$ cat src/rtl/mac_sched.sv
// mac_sched: two-requester round-robin burst scheduler in front of a shared,
// fixed-latency square-accumulate-sqrt datapath.
//
// A requester holds the grant for one burst (ending on its last flag or after
// MAX_BURST beats), then the scheduler passes through one IDLE cycle and
// re-arbitrates. Every issued beat is tagged {valid, id, last}; the tag travels
// down a LAT-deep shift register so that it meets the datapath result and
// routes it back to its owner.
//
// Ports:
//   clk, reset                  clock, synchronous active-high reset
//   reqN_valid/data/last/ready  requester N sample stream (valid/ready)
//   dp_valid_in, dp_a           beat issued to the datapath
//   dp_valid_out, dp_f          datapath result
//   out_valid/id/last/f         result routed back with owner and last flag
//   err                         sticky result/tag misalignment flag
module mac_sched #(
  parameter int unsigned LAT       = 3,
  parameter int unsigned MAX_BURST = 16
) (
  input  logic        clk,
  input  logic        reset,
  input  logic        req0_valid,
  input  logic [7:0]  req0_data,
  input  logic        req0_last,
  output logic        req0_ready,
  input  logic        req1_valid,
  input  logic [7:0]  req1_data,
  input  logic        req1_last,
  output logic        req1_ready,
  output logic        dp_valid_in,
  output logic [7:0]  dp_a,
  input  logic        dp_valid_out,
  input  logic [19:0] dp_f,
  output logic        out_valid,
  output logic        out_id,
  output logic        out_last,
  output logic [19:0] out_f,
  output logic        err
);

  localparam logic [4:0] MaxBurstCnt = 5'(MAX_BURST);

  typedef enum logic [1:0] {
    StIdle = 2'd0,
    StGnt0 = 2'd1,
    StGnt1 = 2'd2
  } state_e;

  // Tag layout: {valid, id, last}
  typedef logic [2:0] tag_t;

  state_e          state_q, state_d;
  logic            ptr_q, ptr_d;
  logic [4:0]      cnt_q, cnt_d;
  tag_t [LAT-1:0]  tag_q, tag_d;
  logic            err_q, err_d;

  logic       gnt_id;
  logic       sel_valid;
  logic       sel_last;
  logic [7:0] sel_data;
  logic       beat;
  logic [4:0] cnt_inc;
  tag_t       tag_out;

  // Grant decode and beat detection. Reset masks the beat so a beat presented
  // in a reset cycle is neither issued nor tagged.
  always_comb begin
    gnt_id    = (state_q == StGnt1);
    sel_valid = gnt_id ? req1_valid : req0_valid;
    sel_last  = gnt_id ? req1_last  : req0_last;
    sel_data  = gnt_id ? req1_data  : req0_data;
    beat      = (state_q != StIdle) && sel_valid && !reset;
    cnt_inc   = cnt_q + 5'd1;
  end

  always_comb begin
    req0_ready  = (state_q == StGnt0) && !reset;
    req1_ready  = (state_q == StGnt1) && !reset;
    dp_valid_in = beat;
    dp_a        = beat ? sel_data : 8'd0;
  end

  // Next-state: arbitration, burst counting and release.
  always_comb begin
    state_d = state_q;
    ptr_d   = ptr_q;
    cnt_d   = cnt_q;
    unique case (state_q)
      StIdle: begin
        cnt_d = 5'd0;
        if (ptr_q ? req1_valid : req0_valid) begin
          state_d = ptr_q ? StGnt1 : StGnt0;
        end else if (ptr_q ? req0_valid : req1_valid) begin
          state_d = ptr_q ? StGnt0 : StGnt1;
        end
      end
      StGnt0, StGnt1: begin
        // A bubble (no beat) holds the grant unchanged.
        if (beat) begin
          cnt_d = cnt_inc;
          // Last and the burst limit share one release, so the pointer flips once.
          if (sel_last || (cnt_inc == MaxBurstCnt)) begin
            state_d = StIdle;
            ptr_d   = ~gnt_id;
            cnt_d   = 5'd0;
          end
        end
      end
      default: begin
        state_d = StIdle;
        cnt_d   = 5'd0;
      end
    endcase
  end

  // Tag pipeline shifts every cycle so stage LAT lines up with dp_valid_out.
  always_comb begin
    tag_d[0] = beat ? {1'b1, gnt_id, sel_last} : 3'b000;
    for (int unsigned i = 1; i < LAT; i++) begin
      tag_d[i] = tag_q[i-1];
    end
  end

  always_comb begin
    tag_out   = tag_q[LAT-1];
    err_d     = err_q | (dp_valid_out != tag_out[2]);
    out_valid = dp_valid_out && tag_out[2] && !reset;
    out_id    = out_valid && tag_out[1];
    out_last  = out_valid && tag_out[0];
    out_f     = out_valid ? dp_f : 20'd0;
    err       = err_q && !reset;
  end

  always_ff @(posedge clk) begin
    if (reset) begin
      state_q <= StIdle;
      ptr_q   <= 1'b0;
      cnt_q   <= 5'd0;
      tag_q   <= '0;
      err_q   <= 1'b0;
    end else begin
      state_q <= state_d;
      ptr_q   <= ptr_d;
      cnt_q   <= cnt_d;
      tag_q   <= tag_d;
      err_q   <= err_d;
    end
  end

endmodule

$ cat config.mk
export PLATFORM = asap7
export DESIGN_NAME = mac_sched
export DESIGN_NICKNAME = d
export VERILOG_FILES = /design/src/rtl/mac_sched.sv
export SDC_FILE = /design/constraint.sdc
export NUM_CORES = 1
export LEC_CHECK = 0
export BUFFER_PORTS_ARGS = -buffer_cell BUFx4_ASAP7_75t_R
export CAP_MARGIN = 20
export CORE_ASPECT_RATIO = 0.9
export CORE_MARGIN = 1
export CORE_UTILIZATION = 41
export CORNER = TC
export CTS_BUF_LIST = BUFx4_ASAP7_75t_R BUFx8_ASAP7_75t_R
export CTS_CLUSTER_DIAMETER = 8
export CTS_CLUSTER_SIZE = 16
export DETAILED_ROUTE_END_ITERATION = 6
export PLACE_DENSITY = 0.91
export SYNTH_ARGS = -nofsm -noshare
export SYNTH_HDL_FRONTEND = slang
export SYNTH_SLANG_ARGS = --single-unit
$ cat constraint.sdc
# times in ps, capacitances in fF
create_clock -name clk -period 230 [get_ports clk]
set_input_delay 0 -clock clk [delete_from_list [all_inputs] [get_ports clk]]
set_output_delay 0 -clock clk [all_outputs]
set_load 0.5 [all_outputs]
==> impl_metrics.py, run 1 <==
metrics = {
    "synth": {
        "synth_top_area_share": 0.344,
        "synth_area_leader_cell": "DFFHQNx1",
        "synthTopCellsByCount": "AND2x2, DFFHQNx1, AND3x1, INVx1",
        "syn_avg_cell_area_um2": 0.117,
        "seq_area_frac_synth": 0.344,
        "synthesis.nets": 174,
        "syn_inst": 131,
        "synth_most_common_cell": "AND2x2",
        "async_flop_share": 0,
        "syn_area_um2": 15.3,
        "synth-seq-cells": 18,
        "synth_cell_types": 23,
        "synth-main-ff-cell": "DFFHQNx1",
        "yosysWarnings": 1,
        "synthTopCellsByArea": "DFFHQNx1, AND2x2, AND3x1, AO21x1, NOR2x1",
    },
    "layout": {
        "drive_gt1_frac": 0.669,
        "area_growth_pct": 86.3,
        "fillers": 127,
        "n_antenna_cell": 0,
        "final_nets": 283,
        "fin_area_um2": 28.5,
    },
    "run_status": {
        "violations": "setup timing",
        "run_status": "finished with violations",
    },
    "timing": {
        "final.period_utilization": 1.12,
        "fmax_mhz": 3900,
        "slew_viol_final": 0,
        "finalSetupViolCount": 17,
        "hold_viol": 0,
        "maxSlewHeadroom": 0.869,
        "rsz0062_at_grt": "yes",
        "worst_slack_ps": -26.5,
        "period_needed_ps": 257,
        "clock_skew_ps": 2.69,
        "worstMarginPinSlew_ps": 41.9,
    },
    "worst_setup_path": {
        "r2r_start": "state_q[0]$_SDFFE_PP0P_",
        "path_class": "register to primary output",
        "worstSetupEndpointType": "primary output",
        "crit_fanout": 5,
        "arrival_ps": 257,
        "required_ps": 230,
        "start_kind": "register",
        "crit_start": "state_q[0]$_SDFFE_PP0P_",
    },
    "placement": {
        "place.gp.congestion": 0.534,
        "place_hpwl_um": 316,
        "port_buffers": 77,
        "pre_cts_ws_ps": -0.802,
        "postPlaceCellArea_um2": 24.9,
    },
    "global_routing": {
        "grt_max_degree": 24,
        "grt_pass1_wl_um": 749,
        "overflow": 0,
        "grt_pass1_vias": 1577,
        "grt.total_usage": 0.0925,
    },
    "pwr": {
        "leakage_nw": 35.7,
        "pwr_density_cell_mw_per_mm2": 8550,
        "ir_drop_mv": 3.00,
        "total_power_w": 0.000243,
    },
    "min_path": {
        "hold_class": "input pin to register",
        "holdCritStartpoint": "reset",
    },
    "cts": {
        "cts_buffers": 3,
        "cts_tree": "done",
        "cts.sinks": 18,
        "cts_max_level": 1,
        "path_clk_slew_ps": 21,
        "clk_latency_ps": 51,
        "clockBufferDepth": 2,
        "cts_root_buf": "BUFx4",
    },
    "floorplan": {
        "die_h_um": 7.79,
        "die_area_um2": 65.7,
        "io_pins": 78,
        "dieWidth_um": 8.43,
        "core_um2": 36.1,
        "placementRows": 21,
        "start_util": 0.423,
    },
    "run": {
        "cap_violations": 0,
    },
    "route": {
        "viasPerCell": 5.74,
        "drtIter0Drc": 36,
        "drtAntennaViolNets": 0,
        "routed_wl_um": 503,
        "first_pass_iters": 3,
        "remaining_drc_errors": 0,
        "wire_per_inst_um": 1.79,
        "vias": 1612,
    },
}
[sequential cells by signal, indices dropped and copies added, names as in the netlist]
signal / count
tag_d: 6
cnt_q: 5
tag_out: 3
state_q: 2
err_q: 1
ptr_q: 1
[critical path, stage by stage (launching register included)]
cell and delay, ps:
DFFHQNx1 63, BUFx6f 26, BUFx12f 18, BUFx6f 18, AND3x1 18, AO21x1 23, AND2x2 22, BUFx6f 16
[per-stage QoR]
stage               instances  hold WS (ps)  utilization  TNS (ps)
global placement          256          32.7        0.689         0
detailed placement        256          32.5        0.689     -3.42
CTS                       280          3.40        0.772      -191
floorplan                 131          4.45            -     -11.0
global route              281          5.30        0.788      -381
finish                    281          5.24        0.788      -302
[logic make-up (layout without fill, tap and decap cells)]
family                 count (synthesis)  after routing  synth area share
AND/OR/NAND/NOR                       67             67             0.389
buffers and inverters                 20            128            0.0821
flip-flops                            18             18             0.344
AO/OA/AOI/OAI                         24             24             0.164
XOR/XNOR                               2              2            0.0210
[final timing paths]
| path | to | slack, ps | depth (start not counted) |
|---|---|---|---|
| worst max-delay path | dp_a[2] | -27 | 7 |
| worst max register to register | cnt_q[1]$_SDFFE_PP0P_ | -22 | 6 |
| worst min register to register | tag_d[8]$_SDFF_PP0_ | 49 | 1 |
| worst min-delay path | cnt_q[4]$_SDFFE_PP0P_ | 5 | 4 |
[power breakdown]
group / switching (W) / internal [W] / total [W]
clock network: 0.0000290 / 0.0000381 / 0.0000671
registers: 0.00000193 / 0.0000956 / 0.0000975
logic: 0.0000279 / 0.0000507 / 0.0000786
[cell type report]
cell class              instances  area [um2]  area share
clock buffers                   4       0.481      0.0169
multi-input cells              93        9.01       0.317
repair inverters                1      0.0875     0.00307
inverters                      13       0.685      0.0241
flip-flops and latches         18        5.25       0.184
repair buffers                110        11.7       0.412
well taps                      42        1.22      0.0430
[routing by layer]
| layer | wire length, um | global-route usage |
|---|---|---|
| M7 | 0 | 0 |
| M6 | 0 | 0 |
| M5 | 33 | 0.0396 |
| M4 | 86 | 0.0461 |
| M3 | 219 | 0.176 |
| M2 | 163 | 0.195 |
[cells in the final DEF (no fill, tap or decap), types with 6 or more instances in the layout]
master    count
AND2x2       28
AND3x1       13
AO21x1        9
BUFx2         6
BUFx3        18
BUFx4        71
BUFx6f       13
DFFHQNx1     18
INVx1        10
NOR2x1        9
OR3x1         6
[what timing repair did]
item | in CTS | in global routing
setup buffers | 11 | 3
hold buffers | 6 | 0
cloned | 4 | 0
resized for setup | 38 | 11
hold endpoints to repair | 11 | 0
pin swaps | 10 | 5
endpoints found under the setup margin | 34 | 40
Note: power is estimated with default switching activity, not from simulation.
==> run 2: changes to the inputs <==
- GPL_TIMING_DRIVEN: default -> 0
- SLEW_MARGIN: default -> 10
==> impl_metrics.py, run 2 (synthesis results as in run 1) <==
metrics = {
    "layout": {
        "final_nets": 281,
        "instances_no_fill": 279,
        "most-common-layout-cells": "BUFx4, AND2x2, DFFHQNx1",
        "largest_register_ffs": 6,
        "area_growth_pct": 85.5,
        "n_antenna_cell": 0,
        "drive_gt1_frac": 0.675,
        "final_common_cell": "BUFx4",
        "fin_area_um2": 28.3,
    },
    "worst_setup_path": {
        "required_ps": 230,
        "crit_cells": 7,
        "path_class": "register to primary output",
        "crit_path_frequent_cell": "BUFx6f",
        "r2r_start": "state_q[0]$_SDFFE_PP0P_",
        "crit_start": "state_q[1]$_SDFFE_PP0P_",
        "worstSetupEndpointType": "primary output",
        "rr_worst_depth": 6,
        "max_stage_delay_ps": 55,
        "worstPathCellList": "BUFx6f, INVx2, BUFx3, AND3x1, AO21x1, AND2x4, BUFx6f",
        "worstReg2RegEnd": "cnt_q[1]$_SDFFE_PP0P_",
        "crit_fanout": 8,
        "crit_family": "buffers and inverters",
        "r2r_slack_ps": -14,
        "worst_path_max_delay_cell": "DFFHQNx1",
        "critPathBufInv": 4,
        "start_kind": "register",
        "arrival_ps": 252,
    },
    "cts": {
        "cts_tree": "done",
        "clk_latency_ps": 52,
        "cts_root_buf": "BUFx4",
        "cts_buffers": 3,
        "cts_max_level": 1,
        "path_clk_slew_ps": 22,
        "clockBufferDepth": 2,
        "cts.sinks": 18,
    },
    "timing": {
        "rsz0062_at_grt": "yes",
        "final.period_utilization": 1.10,
        "period_needed_ps": 252,
        "maxSlewHeadroom": 0.822,
        "clock_skew_ps": 3.32,
        "finalSetupViolCount": 14,
        "worst_slack_ps": -22.1,
        "fmax_mhz": 3970,
        "worstMarginPinSlew_ps": 57.0,
        "hold_viol": 0,
        "slew_viol_final": 0,
        "hold_ws_ps": 11.2,
    },
    "route": {
        "drtIter0Drc": 18,
        "remaining_drc_errors": 0,
        "vias": 1567,
        "routed_wl_um": 460,
        "wire_per_inst_um": 1.65,
        "viasPerCell": 5.62,
        "first_pass_iters": 2,
        "drtAntennaViolNets": 0,
    },
    "pwr": {
        "leakage_nw": 35.1,
        "ir_drop_mv": 3.12,
        "total_power_w": 0.000238,
        "pwr_density_cell_mw_per_mm2": 8410,
    },
    "min_path": {
        "holdCritStartpoint": "req1_valid",
        "hold-path-endpoint": "state_q[1]$_SDFFE_PP0P_",
        "hold_class": "input pin to register",
        "hold_depth": 4,
    },
    "global_routing": {
        "grt_max_degree": 11,
        "overflow": 0,
        "grt_pass1_vias": 1566,
        "grt.total_usage": 0.0824,
        "grt_pass1_wl_um": 677,
    },
    "placement": {
        "port_buffers": 77,
        "place.gp.congestion": 0.549,
        "placed_cells": 250,
        "postPlaceCellArea_um2": 24.4,
        "place_hpwl_um": 317,
    },
    "floorplan": {
        "io_pins": 78,
        "placementRows": 21,
        "start_util": 0.423,
        "core_um2": 36.1,
        "dieWidth_um": 8.43,
        "die_area_um2": 65.7,
        "die_h_um": 7.79,
    },
    "run": {
        "cap_violations": 0,
    },
    "run_status": {
        "violations": "setup timing",
        "run_status": "finished with violations",
    },
}
## run 2: routing by layer
metal | part of all wire | vias up | GRT usage | wire (um)
M1 | - | 637 | - | -
M2 | 0.33 | 769 | 0.168 | 154
M3 | 0.44 | 128 | 0.168 | 201
M4 | 0.17 | 33 | 0.0383 | 77
M5 | 0.059 | 0 | 0.0286 | 27
M6 | 0 | 0 | 0 | 0
M7 | 0 | - | 0 | 0
## run 2: layout make-up
cell class / instances / area [um2]
clock buffer: 4 / 0.481
timing repair inverter: 1 / 0.0875
inverter: 13 / 0.656
fill: 134 / 7.79
tap: 42 / 1.22
sequential: 18 / 5.25
multi-input combinational: 93 / 9.54
timing repair buffer: 101 / 10.4
buffer: 7 / 0.744
## run 2: worst max-delay path by stage
stage	end
after global routing	dp_a[5]
after floorplan	cnt_q[1]$_SDFFE_PP0P_
after detailed placement	cnt_q[1]$_SDFFE_PP0P_
after global placement	cnt_q[1]$_SDFFE_PP0P_
after CTS	dp_a[5]
final	dp_a[3]
## run 2: what timing repair did
| action | 4_1_cts | 5_1_grt |
|---|---|---|
| setup endpoints to repair | 34 | 31 |
| cloned | 3 | 0 |
| endpoints found under the hold margin | 4 | 0 |
| gates resized for setup | 39 | 7 |
| hold buffers | 8 | 0 |
| pin swaps | 14 | 11 |
| setup buffers | 7 | 7 |
## run 2: report_power, final
group          internal (W)  switching, W  total [W]
Combinational     0.0000467     0.0000271  0.0000739
Sequential        0.0000955    0.00000153  0.0000970
Clock             0.0000381     0.0000294  0.0000675
Total              0.000180     0.0000581   0.000238
## run 2: worst reg2reg max path: stages, from the launching register on
cell	delay (ps)
DFFHQNx1	60
BUFx3	27
OR3x1	34
AND2x4	30
BUFx6f	25
OA21x2	29
OA211x2	36
## run 2: through the flow
step           setup TNS (ps)  setup slack [ps]  utilization
2_1_floorplan           -11.0             -5.70            -
6_report                 -219             -22.1        0.785
5_1_grt                  -294             -28.1        0.785
3_5_place_dp            -55.2             -17.4        0.674
3_3_place_gp            -45.0             -15.4        0.674
4_1_cts                  -225             -22.6        0.758
